File: config.mk
export PLATFORM = asap7
export DESIGN_NAME = pico_ctrl_seq
export DESIGN_NICKNAME = d
export VERILOG_FILES = /design/src/rtl/pico_ctrl_seq_pkg.sv /design/src/rtl/pico_ctrl_seq_pc.sv /design/src/rtl/pico_ctrl_seq.sv
export SDC_FILE = /design/constraint.sdc
export NUM_CORES = 1
export LEC_CHECK = 0
export ABC_AREA = 1
export BUFFER_PORTS_ARGS = -buffer_cell BUFx2_ASAP7_75t_R
export CAP_MARGIN = 20
export CORE_MARGIN = 1
export CORE_UTILIZATION = 45
export CORNER = WC
export DETAILED_ROUTE_END_ITERATION = 8
export PLACE_DENSITY = 0.76
export SLEW_MARGIN = 20
export SYNTH_ARGS = -nofsm -noshare
export SYNTH_HDL_FRONTEND = slang
export SYNTH_SLANG_ARGS = --single-unit
File: constraint.sdc
# times in ps, capacitances in fF
create_clock -name clk -period 999 [get_ports clk]
set_clock_uncertainty 15 [all_clocks]
set_input_delay 199.8 -clock clk [delete_from_list [all_inputs] [get_ports clk]]
set_output_delay 199.8 -clock clk [all_outputs]
set_load 10 [all_outputs]
File: src/rtl/pico_ctrl_seq_pkg.sv
// Shared definitions for the pico control sequencer: opcodes, FSM states, ALU function codes
// and instruction field positions for the default 15-bit instruction format.
package pico_ctrl_seq_pkg;

  localparam int N   = 8;
  localparam int AW  = 2;
  localparam int PCW = 5;
  localparam int OPW = 3;
  localparam int IW  = OPW + 2 * AW + N;

  localparam int OP_MSB  = IW - 1;
  localparam int OP_LSB  = IW - OPW;
  localparam int RD_MSB  = OP_LSB - 1;
  localparam int RD_LSB  = OP_LSB - AW;
  localparam int RS_MSB  = RD_LSB - 1;
  localparam int RS_LSB  = RD_LSB - AW;
  localparam int IMM_MSB = N - 1;
  localparam int IMM_LSB = 0;

  typedef enum logic [2:0] {
    OP_NOP  = 3'd0,
    OP_ADD  = 3'd1,
    OP_ADDI = 3'd2,
    OP_MULI = 3'd3,
    OP_LDSW = 3'd4,
    OP_JMP  = 3'd5,
    OP_BEQ  = 3'd6,
    OP_HLT  = 3'd7
  } opcode_t;

  typedef enum logic [2:0] {
    S_FETCH,
    S_EXEC,
    S_WB,
    S_WAIT_HI,
    S_WAIT_LO,
    S_HALT
  } state_t;

  localparam logic [1:0] ALU_PASS_B = 2'b00;
  localparam logic [1:0] ALU_ADD    = 2'b01;
  localparam logic [1:0] ALU_MULHI  = 2'b10;
  localparam logic [1:0] ALU_SUB    = 2'b11;

  function automatic logic [IW-1:0] make_instr(input opcode_t op, input logic [AW-1:0] rd,
                                               input logic [AW-1:0] rs, input logic [N-1:0] imm);
    return {op, rd, rs, imm};
  endfunction

endpackage

File: src/rtl/pico_ctrl_seq_pc.sv
// Program counter: synchronous reset, load of a jump target takes priority over increment.
module pico_ctrl_seq_pc #(
  parameter int PCW = 5
) (
  input  logic           clk,
  input  logic           reset,
  input  logic           inc_i,
  input  logic           load_i,
  input  logic [PCW-1:0] target_i,
  output logic [PCW-1:0] pc_o
);

  logic [PCW-1:0] pc_q;
  logic [PCW-1:0] pc_d;

  always_comb begin
    pc_d = pc_q;
    if (load_i)     pc_d = target_i;
    else if (inc_i) pc_d = pc_q + 1'b1;
  end

  // NOTE: registers are written with <= so every flop samples pre-edge values.
  always_ff @(posedge clk) begin
    if (reset) pc_q <= '0;
    else       pc_q <= pc_d;
  end

  assign pc_o = pc_q;

endmodule

File: src/rtl/pico_ctrl_seq.sv
// Multi-cycle control sequencer: fetches one instruction per pc, decodes it and drives the
// register-file access port, ALU controls and the external switch-load handshake.
module pico_ctrl_seq
  import pico_ctrl_seq_pkg::*;
#(
  parameter int N   = 8,
  parameter int AW  = 2,
  parameter int PCW = 5,
  parameter int OPW = 3
) (
  input  logic                      clk,
  input  logic                      reset,
  input  logic [OPW+2*AW+N-1:0]     instr,
  input  logic                      sw_ready,
  input  logic                      alu_zero,
  output logic [PCW-1:0]            pc,
  output logic                      rf_write,
  output logic [AW-1:0]             rf_raddr1,
  output logic [AW-1:0]             rf_raddr2,
  output logic [N-1:0]              imm,
  output logic [1:0]                alu_func,
  output logic                      sel_imm,
  output logic                      sel_ext,
  output logic                      halted
);

  localparam int IW = OPW + 2 * AW + N;

  state_t          state_q, state_d;
  logic [IW-1:0]   ir_q, ir_d;
  opcode_t         op;
  logic            pc_inc, pc_load;

  assign op        = opcode_t'(ir_q[IW-1 -: OPW]);
  assign rf_raddr1 = ir_q[IW-OPW-1 -: AW];
  assign rf_raddr2 = ir_q[IW-OPW-AW-1 -: AW];
  assign imm       = ir_q[N-1:0];

  pico_ctrl_seq_pc #(.PCW(PCW)) u_pc (
    .clk      (clk),
    .reset    (reset),
    .inc_i    (pc_inc),
    .load_i   (pc_load),
    .target_i (ir_q[PCW-1:0]),
    .pc_o     (pc)
  );

  always_ff @(posedge clk) begin
    if (reset) begin
      state_q <= S_FETCH;
      ir_q    <= '0;
    end else begin
      state_q <= state_d;
      ir_q    <= ir_d;
    end
  end

  always_comb begin
    // NOTE: every combinational output is defaulted first so no path can infer a latch.
    state_d = state_q;
    ir_d    = ir_q;
    pc_inc  = 1'b0;
    pc_load = 1'b0;
    unique case (state_q)
      S_FETCH: begin
        ir_d    = instr;
        state_d = S_EXEC;
      end
      S_EXEC: begin
        unique case (op)
          OP_NOP:                  begin pc_inc = 1'b1; state_d = S_FETCH; end
          OP_ADD, OP_ADDI, OP_MULI: state_d = S_WB;
          OP_LDSW:                 state_d = S_WAIT_HI;
          OP_JMP:                  begin pc_load = 1'b1; state_d = S_FETCH; end
          OP_BEQ: begin
            pc_load = alu_zero;
            pc_inc  = ~alu_zero;
            state_d = S_FETCH;
          end
          OP_HLT:                  state_d = S_HALT;
          default:                 state_d = S_FETCH;
        endcase
      end
      S_WB: begin
        pc_inc  = 1'b1;
        state_d = (op == OP_LDSW) ? S_WAIT_LO : S_FETCH;
      end
      S_WAIT_HI: if (sw_ready)  state_d = S_WB;
      S_WAIT_LO: if (!sw_ready) state_d = S_FETCH;
      S_HALT:    state_d = S_HALT;
      default:   state_d = S_FETCH;
    endcase
  end

  always_comb begin
    rf_write = 1'b0;
    alu_func = ALU_PASS_B;
    sel_imm  = 1'b0;
    sel_ext  = 1'b0;
    halted   = 1'b0;
    unique case (state_q)
      S_EXEC, S_WB: begin
        unique case (op)
          OP_ADD:  alu_func = ALU_ADD;
          OP_ADDI: begin alu_func = ALU_ADD;   sel_imm = 1'b1; end
          OP_MULI: begin alu_func = ALU_MULHI; sel_imm = 1'b1; end
          default: alu_func = ALU_PASS_B;
        endcase
        if (state_q == S_WB) begin
          rf_write = 1'b1;
          sel_ext  = (op == OP_LDSW);
        end
      end
      S_WAIT_HI, S_WAIT_LO: sel_ext = 1'b1;
      S_HALT:               halted  = 1'b1;
      default:              ;
    endcase
  end

endmodule

File: asap7_excerpts/config.mk
# From asap7/config.mk (excerpt)
# A value set with ?= is a default, which the design's own settings replace.
export DONT_USE_CELLS          = *x1p*_ASAP7* *xp*_ASAP7*
export DONT_USE_CELLS          += SDF* ICG*
export MIN_ROUTING_LAYER       ?= M2
export MIN_CLK_ROUTING_LAYER   ?= M4
export MAX_ROUTING_LAYER       ?= M7
File: asap7_excerpts/tech.lef
# From asap7/lef/asap7_tech_1x_201209.lef (excerpt)
LAYER M1
  TYPE ROUTING ;
  DIRECTION VERTICAL ;
  PITCH 0.036 ;
  WIDTH 0.018 ;
END M1
LAYER M2
  TYPE ROUTING ;
  DIRECTION HORIZONTAL ;
  WIDTH 0.018 ;
  PITCH 0.045 0.036 ;
END M2
LAYER M3
  TYPE ROUTING ;
  DIRECTION VERTICAL ;
  PITCH 0.036 ;
  WIDTH 0.018 ;
END M3
LAYER M4
  TYPE ROUTING ;
  DIRECTION HORIZONTAL ;
  PITCH 0.048 ;
  WIDTH 0.024 ;
END M4
LAYER M5
  TYPE ROUTING ;
  DIRECTION VERTICAL ;
  PITCH 0.048 ;
  WIDTH 0.024 ;
END M5
LAYER M6
  TYPE ROUTING ;
  DIRECTION HORIZONTAL ;
  PITCH 0.064 ;
  WIDTH 0.032 ;
END M6
LAYER M7
  TYPE ROUTING ;
  DIRECTION VERTICAL ;
  PITCH 0.064 ;
  WIDTH 0.032 ;
  TYPE ROUTING ;
  DIRECTION VERTICAL ;
END M7
# From asap7/lef/asap7sc7p5t_28_R_1x_220121a.lef (excerpt)
SITE asap7sc7p5t
  CLASS CORE ;
  SIZE 0.054 BY 0.270 ;
END asap7sc7p5t
File: asap7_excerpts/setRC.tcl
# From asap7/setRC.tcl (excerpt)
# Resistance in kohm and capacitance in fF, per um of wire. Final timing uses extracted values instead.
set_layer_rc -layer M2 -resistance 4.62311E-02 -capacitance 1.84542E-01
set_layer_rc -layer M3 -resistance 3.63251E-02 -capacitance 1.53955E-01
set_layer_rc -layer M4 -resistance 2.03083E-02 -capacitance 1.89434E-01
set_layer_rc -layer M5 -resistance 1.93005E-02 -capacitance 1.71593E-01
set_layer_rc -layer M6 -resistance 1.18619E-02 -capacitance 1.76146E-01
set_layer_rc -layer M7 -resistance 1.25311E-02 -capacitance 1.47030E-01
set_wire_rc -signal -resistance 3.23151E-02 -capacitance 1.73323E-01
set_wire_rc -clock -resistance 5.13971E-02 -capacitance 1.44549E-01
File: asap7_excerpts/cells.lib
/* Excerpt of the cell library that the flow read, with its values unchanged. Cells: for some kinds
   of gate, the type with the most total area after synthesis of run 1. It also covers part of the
   worst setup path after layout of run 1. Delay tables are given for some arcs of that path. All
   files have the units and conditions of the first. Other cells, attributes and tables are omitted.
   */
/* asap7/lib/NLDM/asap7sc7p5t_AO_RVT_SS_nldm_211120.lib.gz */
library (asap7sc7p5t_AO_RVT_SS_nldm_211120) {
  delay_model : table_lookup;
  capacitive_load_unit (1,ff);
  leakage_power_unit : "1pW";
  time_unit : "1ps";
  voltage_unit : "1V";
  nom_temperature : 100;
  nom_voltage : 0.63;
  operating_conditions (PVT_0P63V_100C) {
    process : 1;
    temperature : 100;
    voltage : 0.63;
  }
  cell (AOI21x1_ASAP7_75t_R) {
    area : 0.11664;
    leakage_power () {
      value : 1808.77;
    }
    pin (Y) {
      direction : output;
      function : "(!A1 * !B) + (!A2 * !B)";
      max_capacitance : 23.04;
    }
    pin (A1) {
      direction : input;
      capacitance : 1.02945;
    }
    pin (A2) {
      direction : input;
      capacitance : 0.885352;
    }
    pin (B) {
      direction : input;
      capacitance : 1.06635;
    }
  }
}
/* asap7/lib/NLDM/asap7sc7p5t_INVBUF_RVT_SS_nldm_220122.lib.gz */
library (asap7sc7p5t_INVBUF_RVT_SS_nldm_211120) {
  lu_table_template (delay_template_7x7_x1) {
    variable_1 : input_net_transition;
    variable_2 : total_output_net_capacitance;
  }
  cell (BUFx2_ASAP7_75t_R) {
    area : 0.0729;
    pin (Y) {
      direction : output;
      function : "A";
      max_capacitance : 92.16;
      timing () {
        related_pin : "A";
        timing_sense : positive_unate;
        timing_type : combinational;
        cell_rise (delay_template_7x7_x1) {
          index_1 ("5, 10, 20, 40, 80, 160, 320");
          index_2 ("1.44, 2.88, 5.76, 11.52, 23.04, 46.08, 92.16");
          values ( \
            "24.4071, 29.7048, 39.3654, 58.0474, 95.0163, 168.819, 316.285", \
            "26.3042, 31.6256, 41.1868, 59.9505, 96.839, 170.67, 318.201", \
            "29.897, 35.1704, 44.8399, 63.53, 100.531, 174.337, 321.807", \
            "36.702, 41.9959, 51.6744, 70.2806, 107.291, 181.112, 328.579", \
            "46.8935, 52.3365, 62.1418, 80.8792, 117.768, 191.583, 339.081", \
            "60.9308, 66.7068, 76.5867, 95.437, 132.318, 205.994, 353.48", \
            "79.8397, 86.3696, 96.8407, 115.442, 152.355, 226.391, 373.977" \
          );
        }
      }
    }
    pin (A) {
      direction : input;
      capacitance : 0.5065;
    }
  }
}
/* asap7/lib/NLDM/asap7sc7p5t_OA_RVT_SS_nldm_211120.lib.gz */
library (asap7sc7p5t_OA_RVT_SS_nldm_211120) {
  cell (OA21x2_ASAP7_75t_R) {
    area : 0.10206;
    leakage_power () {
      value : 2495.68;
    }
    pin (Y) {
      direction : output;
      function : "(A1 * B) + (A2 * B)";
      max_capacitance : 92.16;
    }
    pin (A1) {
      direction : input;
      capacitance : 0.513005;
    }
    pin (A2) {
      direction : input;
      capacitance : 0.542924;
    }
    pin (B) {
      direction : input;
      capacitance : 0.531608;
    }
  }
}
/* asap7/lib/NLDM/asap7sc7p5t_SEQ_RVT_SS_nldm_220123.lib */
library (asap7sc7p5t_SEQ_RVT_SS_nldm_220123) {
  cell (DFFHQNx1_ASAP7_75t_R) {
    area : 0.2916;
    leakage_power () {
      value : 3148.24;
    }
    pin (QN) {
      direction : output;
      function : "IQN";
      max_capacitance : 46.08;
    }
    pin (CLK) {
      direction : input;
      capacitance : 0.446638;
    }
    pin (D) {
      direction : input;
      capacitance : 0.524726;
    }
    ff (IQN,IQNN) {
      clocked_on : "CLK";
      next_state : "!D";
    }
  }
}
/* asap7/lib/NLDM/asap7sc7p5t_SIMPLE_RVT_SS_nldm_211120.lib.gz */
library (asap7sc7p5t_SIMPLE_RVT_SS_nldm_211120) {
  lu_table_template (delay_template_7x7_x1) {
    variable_1 : input_net_transition;
    variable_2 : total_output_net_capacitance;
  }
  cell (AND3x1_ASAP7_75t_R) {
    area : 0.08748;
    pin (Y) {
      direction : output;
      function : "(A * B * C)";
      max_capacitance : 46.08;
      timing () {
        related_pin : "A";
        timing_sense : positive_unate;
        timing_type : combinational;
        cell_rise (delay_template_7x7_x1) {
          index_1 ("5, 10, 20, 40, 80, 160, 320");
          index_2 ("0.72, 1.44, 2.88, 5.76, 11.52, 23.04, 46.08");
          values ( \
            "32.363, 38.2503, 48.4639, 67.4339, 104.471, 178.087, 325.214", \
            "33.5846, 39.4372, 49.68, 68.6199, 105.639, 179.299, 326.463", \
            "36.3848, 42.2546, 52.4902, 71.4648, 108.483, 182.143, 329.266", \
            "42.2451, 48.0964, 58.3239, 77.2968, 114.34, 188.013, 335.146", \
            "51.2541, 57.2655, 67.7861, 86.8712, 123.962, 197.656, 344.785", \
            "64.2065, 70.3738, 81.1003, 100.238, 137.65, 211.459, 358.514", \
            "83.2078, 89.9313, 100.73, 120.083, 157.588, 231.931, 379.383" \
          );
        }
      }
    }
    pin (A) {
      direction : input;
      capacitance : 0.548668;
    }
    pin (B) {
      direction : input;
      capacitance : 0.511133;
    }
    pin (C) {
      direction : input;
      capacitance : 0.510343;
    }
  }
  cell (NOR2x1_ASAP7_75t_R) {
    area : 0.08748;
    pin (Y) {
      direction : output;
      function : "(!A * !B)";
      max_capacitance : 46.08;
      timing () {
        related_pin : "B";
        timing_sense : negative_unate;
        timing_type : combinational;
        cell_rise (delay_template_7x7_x1) {
          index_1 ("5, 10, 20, 40, 80, 160, 320");
          index_2 ("0.72, 1.44, 2.88, 5.76, 11.52, 23.04, 46.08");
          values ( \
            "12.1889, 16.9342, 26.1668, 44.5129, 81.1016, 154.208, 300.317", \
            "13.4956, 18.2622, 27.5688, 45.9378, 82.7083, 155.675, 301.895", \
            "16.5138, 21.2471, 30.6211, 48.9933, 85.4895, 158.619, 304.702", \
            "20.4932, 26.8619, 36.9603, 55.316, 91.9271, 164.929, 310.919", \
            "25.4163, 33.7926, 47.462, 68.3238, 104.858, 177.894, 323.032", \
            "30.898, 42.3245, 60.5409, 88.2329, 130.883, 203.894, 349.498", \
            "36.5327, 51.5052, 75.9461, 112.316, 169.817, 256.109, 400.973" \
          );
        }
      }
    }
    pin (A) {
      direction : input;
      capacitance : 0.940205;
    }
    pin (B) {
      direction : input;
      capacitance : 0.955654;
    }
  }
}
* Yosys cells after proc, flatten, opt, wreduce, memory -nomap -nowiden
Cells that the tools add are included.
Word-level totals: register bits after elaboration 23, bits of input ports 19
Cells by class: $add $sub $neg 1, reduce and logical (&&, ||, !) cells 10, bitwise operators 1, muxes and demuxes 20, eq/ne operators 14
Operators by type and width (count):
- $eq 3x3->1 const B | 6
- $pmux 3 s6 | 1
- $eq 3x2->1 const B | 4
- $pmux 3 s4 | 1
- $mux 5 | 2
- $mux 3 | 3
- $pmux 1 s2 | 4
- $reduce_or 2->1 | 4
- $mux 1 | 7
- $eq 3x1->1 const B | 2
- $logic_not 3->1 | 2
- $reduce_or 3->1 | 2
- $add 5x1->5 const B | 1
- $ne 2x2->1 const B | 2
- $pmux 2 s2 | 1
- $mux 2 | 1
- $reduce_and 2->1 | 1
- $reduce_bool 2->1 | 1
- $not 1->1 | 1

* Depth between registers and ports, before layout
Gate-level depths: netlist of run 1.
depth in word-level cells 5, gate-level depth with buffers 8, depth with buffers taken out 8

* Cells and area by module
Synthesis of run 1 repeated with hierarchy kept, for this count alone.
Second synthesis, totals: cells, all modules 164, area total of the unflattened synthesis 20.835 um2
By module, submodules not included:
- pico_ctrl_seq | cells each 123, area an instance 15.819 um2, instances 1
- pico_ctrl_seq_pc | cells each 41, area an instance 5.016 um2, instances 1

* Worst setup path before layout of run 1
No wires, ideal clock.
path type reg2out, from register state_q[1], to output alu_func[0], stages on the path, launching flop included 7, arrival time 359.2 ps, slack 425.0 ps, cells stage by stage DFFHQNx1 INVx2 AND3x2 BUFx6f NOR2x1 NOR2x1 AND3x1
Between the ends: cells in the longest elaborated chain, start to end 3, elaborated cells between the ends (all ways) 4
Ends and longest elaborated chain:
- start: declaration | line pico_ctrl_seq.sv:29 | state_t state_q, state_d;
- start signal: assignment | line pico_ctrl_seq.sv:53 | state_q <= state_d;
- $eq 3x2->1 / $eq 3x1->1 (equally long branches) | line pico_ctrl_seq.sv:101 | unique case (state_q)
- $reduce_or 2->1 (*) | line pico_ctrl_seq.sv:101
- $mux 2 (*) | line pico_ctrl_seq.sv:101
- end: declaration | line pico_ctrl_seq.sv:21 | output logic [1:0] alu_func,
Mark *: on every way between the ends. The rest lies on a longest branch, timed or not.

* Worst setup path after layout of run 1
Same ends and word-level chain as after synthesis.

* The excerpt's cells in the synthesized netlist of run 1
Cells by type:
- DFFHQNx1 | count 23, area 6.707 um2
- OA21x2 | count 30, area 3.062 um2
- AOI21x1 | count 18, area 2.100 um2
- BUFx2 | count 17, area 1.239 um2
- NOR2x1 | count 12, area 1.050 um2
- AND3x1 | count 6, area 0.525 um2
- types not in the excerpt (14) | count 62, area 5.482 um2
- total | count 168, area 20.164 um2

* Worst setup path after layout of run 1, arc by arc
With extracted wires. A load is pins plus wire; the timer also models wire resistance, so a delay can differ from the table's value at that load.
Start of the path: path type reg2out, clock arrival at the launching flip-flop 73.3 ps
Arc by arc:
- DFFHQNx1 | arc CLK -> QN, edges rise -> fall, input wire delay 0.0 ps, slew at the input 63.9 ps, load 5.31 fF, cell delay 124.9 ps, output arrival 198.2 ps
- INVx2 | arc A -> Y, edges fall -> rise, input wire delay 0.3 ps, slew at the input 80.1 ps, load 1.80 fF, cell delay 27.6 ps, output arrival 226.1 ps
- AND3x2 | arc A -> Y, edges rise -> rise, input wire delay 0.1 ps, slew at the input 34.1 ps, load 3.77 fF, cell delay 57.7 ps, output arrival 283.9 ps
- NOR2x1 | arc A -> Y, edges rise -> fall, input wire delay 0.3 ps, slew at the input 40.7 ps, load 1.01 fF, cell delay 25.7 ps, output arrival 309.9 ps
- NOR2x1 | arc B -> Y, edges fall -> rise, input wire delay 0.0 ps, slew at the input 24.0 ps, load 1.76 fF, cell delay 24.4 ps, output arrival 334.4 ps
- AND3x1 | arc A -> Y, edges rise -> rise, input wire delay 0.1 ps, slew at the input 35.5 ps, load 0.61 fF, cell delay 40.0 ps, output arrival 374.6 ps
- BUFx2 | arc A -> Y, edges rise -> rise, input wire delay 0.0 ps, slew at the input 18.9 ps, load 10.20 fF, cell delay 58.3 ps, output arrival 432.9 ps
At the end point: arrival time 433.9 ps, data required time 784.2 ps, slack 350.3 ps

==> metrics, run 1 <==
status completed; WL final 326 µm; synthesis-to-finish area growth 18.15%; Die ar. 75.57 µm²; Min Clock Period, post-route 648.7 ps; Slowest cell on crit path DFFHQNx1; num rows 24; wire length on M4 31 µm; Cell Area, Placed 23.17 µm²; Post-Syn Area 20.16 µm²; Synth Register Bits 23; IO Count 42; Clk network pwr share 21.7%; total grt overflow 0; average size of a mapped cell 0.1200 µm²; max-cap violation count 0; Final Cycle Share 64.94%; sequential fraction of the synthesis area 33.26%; die extent in x 8.693 µm; vias in the first global route 1363; # resized after CTS 0; Post-Syn Nets 187; Net Sw Frac 39.99%; Initial Utilization 46.85%; Gate power share 42.4%; H-tree lvl count 1; antenna diode count 0; worst hold start u_pc.pc_o[1]$_SDFFE_PP0P_; Post-Route Utilization 55.35%; routed wl M3 150 µm; Skew-Pair Late Insertion Delay 74 ps; CTS Hold Bufs 0; P_leak 285.9 nW; Worst setup EP type output port; nature of the critical path startpoint register; CP Class reg -> out; WL/cell 1.342 µm; pre-CTS WS 444.4 ps; clock sink count 23; die height 8.693 µm; post-detail-place hpwl 264.3 µm; CP Launch Point state_q[1]$_SDFFE_PP0P_; gr usage total 5.721%; Reg clk slew, reported paths 64 ps; routability cong. 0.4882; Post-route DRC 0; Syn Inst Count 168; Peak VDD IR 0.7677 mV; M2 Use GR 11.47%; GR M4 Demand/Resource 3.512%; Final Hold Viols 0; Post-CTS Setup Bufs 0; worst reg2reg path startpoint state_q[1]$_SDFFE_PP0P_; vias per std cell 5.519; first-pass GRT wire length 567 µm; WP data arrival 434 ps; Layout Nets 215; worst path cell trace INVx2 -> AND3x2 -> NOR2x1 -> NOR2x1 -> AND3x1 -> BUFx2; largest net degree at the start of global routing 18; worst slew pin tran 181.0 ps; first drt pass iteration count 2; switching pwr 0.00003170 W; Data required, critical path 784 ps; setup tns final 0 ps; Slew HR 43.45%; worst hold path type reg -> reg; CTS Buffer Depth 2; setup ws final 350.3 ps; busiest layer in global routing M2; fraction of layout cells with a size suffix above 1 46.15%; critical path's largest stage delay 125 ps; CTS tree built; fmax 1.542 GHz; DR iter-0 viols 15; grt M3 use 11.22%; Internal Pwr Total 0.00004727 W; DRT M2 WL 129 µm; post-synth cell types 20; Design Area, Final 23.82 µm²; post-route ant nets 0; CP max FO 6; Root Buffer Master BUFx2; IO buf count 41; Slew Limit Fails 0; cell mode on critical path NOR2x1; RSZ-0062 raised after global routing false; Via Count 1341; setup violators final 0; Pwr Density 3327 nW/µm²; placeable core area 43.04 µm²; synth warn 1; Inserted Clock Buffers 3; power share of the sequential group 35.9%
final timing paths:
check,depth (start not counted),slack [ps],endpoint
min,3,87,u_pc.pc_o[1]$_SDFFE_PP0P_
max,6,350,alu_func[0]
max reg2reg,3,552,ir_q[5]$_SDFFE_PP0P_
min reg2reg,3,87,u_pc.pc_o[1]$_SDFFE_PP0P_
sequential cells by signal, summed over array words and instances (netlist names):
name	cells
ir_q	15
u_pc.pc_o	5
state_q	3
metrics by stage:
stage | std cells | total power, W | hold WS (ps)
3_3_place_gp | 239 | 0.00006322 | 88.43
6_report | 243 | 0.00007925 | 86.65
5_1_grt | 243 | 0.00008198 | 92.00
2_1_floorplan | 168 | 0.00005990 | 87.40
3_5_place_dp | 239 | 0.00006324 | 89.51
4_1_cts | 243 | 0.00007988 | 88.43
power groups by stage:
stage / combinational (W) / sequential [W] / clock [W]
4_1_cts: 0.0000340 / 0.0000285 / 0.0000175
5_1_grt: 0.0000351 / 0.0000286 / 0.0000182
3_3_place_gp: 0.0000339 / 0.0000293 / 0
2_1_floorplan: 0.0000308 / 0.0000292 / 0
3_5_place_dp: 0.0000339 / 0.0000294 / 0
6_report: 0.0000336 / 0.0000284 / 0.0000172
cells in the final DEF, fill, tap and decap left out:
cell type,count
BUFx24,1
NAND3x1,6
AND3x1,6
INVx1,26
OR3x1,2
BUFx2,44
AOI21x1,18
AOI221x1,1
NAND2x1,5
NOR2x1,12
AND2x2,2
DFFHQNx1,23
OA21x2,30
OAI21x1,2
NAND2x2,2
INVx2,4
NOR3x1,4
XOR2x2,3
INVx4,3
AND3x2,1
metal layers:
metal,vias to the layer above,part of all wire [%]
M7,-,0
M6,0,0
M5,0,4.3
M4,19,9.5
M3,65,46
M2,679,40
M1,578,-
critical path: cells and delay by family, from the launching register on:
kind / cells / cell delay, ps
and+or+nand+nor: 4 / 148
DFF: 1 / 125
buffers and inverters: 2 / 86
cell type report:
cell class              instances  area, µm²
repair buffers                 41      2.989
fillers                       257      19.22
flip-flops and latches         23      6.707
inverters                      33      1.633
clock buffers                   4     0.6561
multi-input cells              94      10.44
well taps                      48      1.400
logic make-up (layout without fill, tap and decap cells):
| group | Yosys count | count (layout) | synth area share [%] |
|---|---|---|---|
| AOI/OAI and AO/OA | 51 | 51 | 27.77 |
| buffers and inverters | 51 | 78 | 14.97 |
| and+or+nand+nor | 40 | 40 | 21.62 |
| DFF | 23 | 23 | 33.26 |
| xor gates and xnor gates | 3 | 3 | 2.386 |
synthesized netlist by cell type (all sizes together):
cell | instances | area [µm²]
INV | 33 | 1.633
OA21 | 30 | 3.062
DFFHQN | 23 | 6.707
AOI21 | 18 | 2.100
BUF | 18 | 1.385
NOR2 | 12 | 1.050
AND3 | 7 | 0.6269
NAND2 | 7 | 0.7290
NAND3 | 6 | 0.9623
NOR3 | 4 | 0.6415
XOR2 | 3 | 0.4811
AND2 | 2 | 0.1750
OAI21 | 2 | 0.2333
OR3 | 2 | 0.1750
AOI221 | 1 | 0.2041
(Power assumes the default switching activity.)
==> run 2, diff against run 1 <==
Settings changed: ABC_AREA 1 to 0, PLACE_DENSITY 0.76 to 0.78.
Clock period 999 ps to 530 ps, I/O delays scaled along.
==> metrics, run 2 <==
Min Clock Period, post-route 511.6 ps; RSZ-0062 raised after global routing false (unchanged); CTS tree built (unchanged); setup violators final 0 (unchanged); CTS Buffer Depth 2 (unchanged); synth warn 1 (unchanged); ys flop type DFFHQNx1 (unchanged); fraction of layout cells with a size suffix above 1 42.71% (was 46.15%); adder-cell share of the synthesized area 0% (unchanged); register area 6.736 µm² (was 6.707 µm²); nature of the critical path startpoint register (unchanged); Slew HR 39.02% (was 43.45%); Cell Area, Placed 21.93 µm² (was 23.17 µm²); worst slew pin tran 195.1 ps (was 181.0 ps); WP data arrival 391 ps (was 434 ps); IO buf count 41 (unchanged); main combinational cell family by area after synthesis simple AND/OR/NAND/NOR gates (was compound AO/OA/AOI/OAI gates); share of the synthesized area in the top cell type 32.17% (was 33.26%); Inserted Clock Buffers 3 (unchanged); vias in the first global route 1301 (was 1363); placeable core area 43.74 µm² (was 43.04 µm²); clock sink count 23 (unchanged); Compound-Gate Fraction of Synth Area 20.14% (was 27.77%); Pwr Density 6449 nW/µm² (was 3327 nW/µm²); Final Hold Viols 0 (unchanged); Initial Utilization 47.67% (was 46.85%); Non-Filler Instances 240 (was 243); top-count cell post-synth BUFx2 (was OA21x2); Post-Syn Nets 201 (was 187); Inst Count DP 232 (was 239); post-route ant nets 0 (unchanged); die height 8.806 µm (was 8.693 µm); Design Area, Final 22.73 µm² (was 23.82 µm²); asr flop ratio synth 0% (unchanged); Data required, critical path 409 ps (was 784 ps); Synth Register Bits 23 (unchanged); antenna diode count 0 (unchanged); leading cell type in the layout, fill and taps excluded BUFx2 (unchanged); flop2flop setup slack 101 ps (was 552 ps); dominant cell type by area after synthesis DFFHQNx1 (unchanged); Die ar. 77.55 µm² (was 75.57 µm²); max reg flops 15 (unchanged); xor/xnor share of the synthesized area 1.608% (was 2.386%); total grt overflow 0 (unchanged); Final Cycle Share 96.52%; num rows 24 (unchanged); Post-route DRC 0 (unchanged); Worst setup EP type output port (unchanged); Slew Limit Fails 0 (unchanged); Layout Nets 212 (was 215); most frequent cells after synthesis BUFx2, INVx1, DFFHQNx1, NAND2x1, OA211x2 (was OA21x2, INVx1, DFFHQNx1, AOI21x1, BUFx2); # fillers 243 (was 257); gr usage total 5.711% (was 5.721%); Reg with most FFs ir_q (unchanged); Peak VDD IR 1.279 mV (was 0.7677 mV); setup tns final 0 ps (unchanged); post-detail-place hpwl 261.5 µm (was 264.3 µm); routed wl M3 138 µm (was 150 µm); Root Buffer Master BUFx2 (unchanged); top cells by area, synth DFFHQNx1, BUFx2, OA211x2 (was DFFHQNx1, OA21x2, AOI21x1); H-tree lvl count 1 (unchanged); CP max FO 7 (was 6); synthesis-to-finish area growth 9.023% (was 18.15%); post-synthesis simple-gate area fraction 24.27% (was 21.62%); routability cong. 0.4938 (was 0.4882); max-cap violation count 0 (unchanged); first drt pass iteration count 2 (unchanged); DRT M2 WL 144 µm (was 129 µm); first-pass GRT wire length 563 µm (was 567 µm); sequential fraction of the synthesis area 32.17% (was 33.26%); Syn Inst Count 182 (was 168); WL final 342 µm (was 326 µm); Post-Syn Area 20.85 µm² (was 20.16 µm²); die extent in x 8.806 µm (was 8.693 µm); worst hold path type in -> reg (was reg -> reg); Post-Route Utilization 51.97% (was 55.35%); DR iter-0 viols 55 (was 15); average size of a mapped cell 0.1146 µm² (was 0.1200 µm²); CTS Hold Bufs 0 (unchanged); Via Count 1382 (was 1341); Skew-Pair Late Insertion Delay 72 ps (was 74 ps); most frequent cells in the layout BUFx2, INVx1, DFFHQNx1, NAND2x1, OA211x2 (was BUFx2, OA21x2, INVx1, DFFHQNx1, AOI21x1); P_leak 269.9 nW (was 285.9 nW); area occupied by multi-input gates 9.594 µm² (was 10.44 µm²); post-synth cell types 27 (was 20); wire length on M4 43 µm (was 31 µm); largest net degree at the start of global routing 31 (was 18); vias per std cell 5.758 (was 5.519); IO Count 42 (unchanged); fmax 1.955 GHz; Reg clk slew, reported paths 60 ps (was 64 ps); CP Class reg -> out (unchanged); status completed (unchanged); WL/cell 1.425 µm (was 1.342 µm)
run 2: changes by cell type in the layout (fill, tap and decap cells not counted), moves of 4 or more:
cell,previous run,this run
AO21x1,0,5
AOI21x1,18,3
BUFx3,0,4
NAND2x1,5,20
NAND3x1,6,2
NOR2x1,12,6
NOR3x1,4,0
OA211x2,0,18
OA21x2,30,3
OR3x1,2,8
OR4x1,0,4
run 2: cell type report:
cell class,count,area share (%)
tap,48,6.158
inverter,27,5.452
clock buffer,4,1.860
sequential,23,29.63
multi-input combinational,93,42.21
timing repair buffer,45,14.69
run 2: routing by layer:
metal  up-vias  GRT usage (%)  share of wire [%]
M1         587              -                  -
M2         701          13.02                 42
M3          77          9.385                 40
M4          17          3.485                 13
M5           0          2.357                4.4
M6           0              0                  0
M7           -              0                  0
run 2: timing repair:
item                                    4_1_cts  5_1_grt
endpoints found under the setup margin        3        4
setup buffers                                 4        0
gates resized for setup                       1        4
endpoints found under the hold margin         0        0
run 2: worst paths after layout:
check | end | cells past startpoint | startpoint
min reg2reg | u_pc.pc_o[4]$_SDFFE_PP0P_ | 2 | u_pc.pc_o[4]$_SDFFE_PP0P_
min | state_q[2]$_SDFFE_PP0P_ | 2 | reset
max | sel_ext | 5 | ir_q[12]$_SDFFE_PP0P_
max reg2reg | ir_q[1]$_SDFFE_PP0P_ | 4 | state_q[1]$_SDFFE_PP0P_
run 2: report_power, final:
part / switching, W / internal [W] / total, W
Sequential: 0.00000690 / 0.0000508 / 0.0000578
Clock: 0.0000122 / 0.0000108 / 0.0000230
Combinational: 0.0000423 / 0.0000233 / 0.0000658
Total: 0.0000614 / 0.0000849 / 0.000147
run 2: worst max-delay path: stages, from the launching register on:
cell	delay [ps]
DFFHQNx2	130
NAND2x1	36
OR2x2	43
AO21x1	35
OAI21x1	17
BUFx2	56
run 2: kinds of logic after synthesis:
family | after synthesis
DFF | 23
and+or+nand+nor | 55
AOI/OAI and AO/OA | 36
buffers and inverters | 66
xor gates and xnor gates | 2
run 2: metrics by stage:
step	setup slack, ps	hold slack [ps]	power, W
3_5_place_dp	74.62	84.48	0.0001244
4_1_cts	5.376	47.16	0.0001470
5_1_grt	1.885	47.17	0.0001518
3_3_place_gp	76.74	82.52	0.0001240
2_1_floorplan	103.7	80.66	0.0001261
6_report	18.44	48.02	0.0001466
==> run 3, diff against run 2 <==
--- a/config.mk
+++ b/config.mk
@@ -13,5 +13,6 @@
 export CORNER = WC
 export DETAILED_ROUTE_END_ITERATION = 8
-export PLACE_DENSITY = 0.78
+export PLACE_DENSITY = 0.75
+export SKIP_LAST_GASP = 1
 export SLEW_MARGIN = 20
 export SYNTH_ARGS = -nofsm -noshare
==> constraint.sdc (replaced) <==
# times in ps, capacitances in fF
create_clock -name clk -period 540 [get_ports clk]
set_clock_uncertainty 15 [all_clocks]
set_input_delay 54 -clock clk [delete_from_list [all_inputs] [get_ports clk]]
set_output_delay 54 -clock clk [all_outputs]
set_load 10 [all_outputs]
==> metrics, run 3 (synthesis results as in run 2) <==
placeable core area 43.74 µm² (unchanged); WP data arrival 429 ps (was 391 ps); Post-route DRC 0 (unchanged); max reg flops 15 (unchanged); CP Class reg -> out (unchanged); post-detail-place hpwl 252.1 µm (was 261.5 µm); synthesis-to-finish area growth 13.15% (was 9.023%); Final Cycle Share 92.17%; Pwr Density 6127 nW/µm² (was 6449 nW/µm²); Final Hold Viols 0 (unchanged); first drt pass iteration count 4 (was 2); Inserted Clock Buffers 3 (unchanged); IO buf count 41 (unchanged); CTS Buffer Depth 2 (unchanged); setup violators final 0 (unchanged); Min Clock Period, post-route 497.7 ps; WL final 347 µm (was 342 µm); Total Power 0.0001445 W (was 0.0001466 W); Reg with most FFs ir_q (unchanged); Peak VDD IR 1.137 mV (was 1.279 mV); Final Hold Slack 21.56 ps (was 48.02 ps); DR iter-0 viols 16 (was 55); gr usage total 5.380% (was 5.711%); Data required, critical path 471 ps (was 409 ps); leading cell type in the layout, fill and taps excluded BUFx2 (unchanged); total grt overflow 0 (unchanged); Die ar. 77.55 µm² (unchanged); most frequent cells in the layout BUFx2, INVx1, DFFHQNx1, NAND2x1, OA211x2 (unchanged); Reg clk slew, reported paths 62 ps (was 60 ps); first-pass GRT wire length 537 µm (was 563 µm); status completed (unchanged); nature of the critical path startpoint register (unchanged); fraction of layout cells with a size suffix above 1 45.37% (was 42.71%); CP max FO 8 (was 7); Root Buffer Master BUFx2 (unchanged); vias in the first global route 1266 (was 1301); die height 8.806 µm (unchanged); RSZ-0062 raised after global routing false (unchanged); worst hold path type in -> reg (unchanged); antenna diode count 0 (unchanged); Initial Utilization 47.67% (unchanged); Worst setup EP type output port (unchanged); Skew-Pair Late Insertion Delay 73 ps (was 72 ps); routability cong. 0.4887 (was 0.4938); die extent in x 8.806 µm (unchanged); IO Count 42 (unchanged); setup tns final 0 ps (unchanged); clock sink count 23 (unchanged); Slew Limit Fails 0 (unchanged); num rows 24 (unchanged); Slew HR 40.11% (was 39.02%); CTS tree built (unchanged); Layout Nets 225 (was 212); vias per std cell 5.672 (was 5.758); # resized after CTS 0 (was 1); post-route ant nets 0 (unchanged); fmax 2.009 GHz; Via Count 1435 (was 1382); max-cap violation count 0 (unchanged); H-tree lvl count 1 (unchanged); P_leak 277.0 nW (was 269.9 nW); WL/cell 1.372 µm (was 1.425 µm); largest net degree at the start of global routing 31 (unchanged); worst slew pin tran 191.6 ps (was 195.1 ps)
==> run 3: cell type report <==
class,instances,area (µm²)
clock buffers,4,0.4228
fillers,257,20.15
inverters,27,1.239
multi-input cells,93,9.594
flip-flops and latches,23,6.707
well taps,48,1.400
repair buffers,58,4.228
==> run 3: worst paths after layout <==
check | startpoint | to | slack, ps | cells after the start
worst min register to register | u_pc.pc_o[4]$_SDFFE_PP0P_ | u_pc.pc_o[4]$_SDFFE_PP0P_ | 85 | 2
worst max-delay path | state_q[1]$_SDFFE_PP0P_ | alu_func[0] | 42 | 5
worst max register to register | state_q[1]$_SDFFE_PP0P_ | ir_q[1]$_SDFFE_PP0P_ | 131 | 3
worst min-delay path | sw_ready | state_q[0]$_SDFFE_PP0P_ | 22 | 4
==> run 3: metal layers <==
| layer | wire, µm | share of wire, % | vias up | track usage, % |
|---|---|---|---|---|
| M1 | - | - | 613 | - |
| M2 | 149 | 43 | 709 | 12.04 |
| M3 | 143 | 41 | 89 | 8.648 |
| M4 | 37 | 11 | 24 | 3.753 |
| M5 | 17 | 4.9 | 0 | 2.245 |
| M6 | 0 | 0 | 0 | 0 |
| M7 | 0 | 0 | - | 0 |
==> run 3: critical path, stage by stage, from the launching register on <==
cell and delay (ps):
DFFHQNx1 133, INVx4 23, AND3x1 61, OA21x2 49, OA21x2 32, BUFx2 56
==> run 3: per-stage QoR <==
step	cell area (µm²)	setup slack [ps]	cells	util (%)
CTS	22.50	38.76	238	51.43
detailed placement	21.93	133.0	232	50.13
global placement	21.93	140.7	232	50.13
finish	23.59	42.27	253	53.93
floorplan	20.85	163.1	182	-
global route	23.59	25.09	253	53.93
==> run 3: what timing repair did <==
item                      CTS  global route
hold endpoints to repair    1            15
setup buffers               0             0
hold buffers                2            15
==> run 3: where the power goes <==
group | leakage, nW | internal, W | total, W | switching [W]
clock | 7.07 | 0.0000106 | 0.0000229 | 0.0000123
sequential | 64.1 | 0.0000497 | 0.0000574 | 0.00000759
combinational | 206 | 0.0000234 | 0.0000643 | 0.0000407
total | 277 | 0.0000837 | 0.000145 | 0.0000606
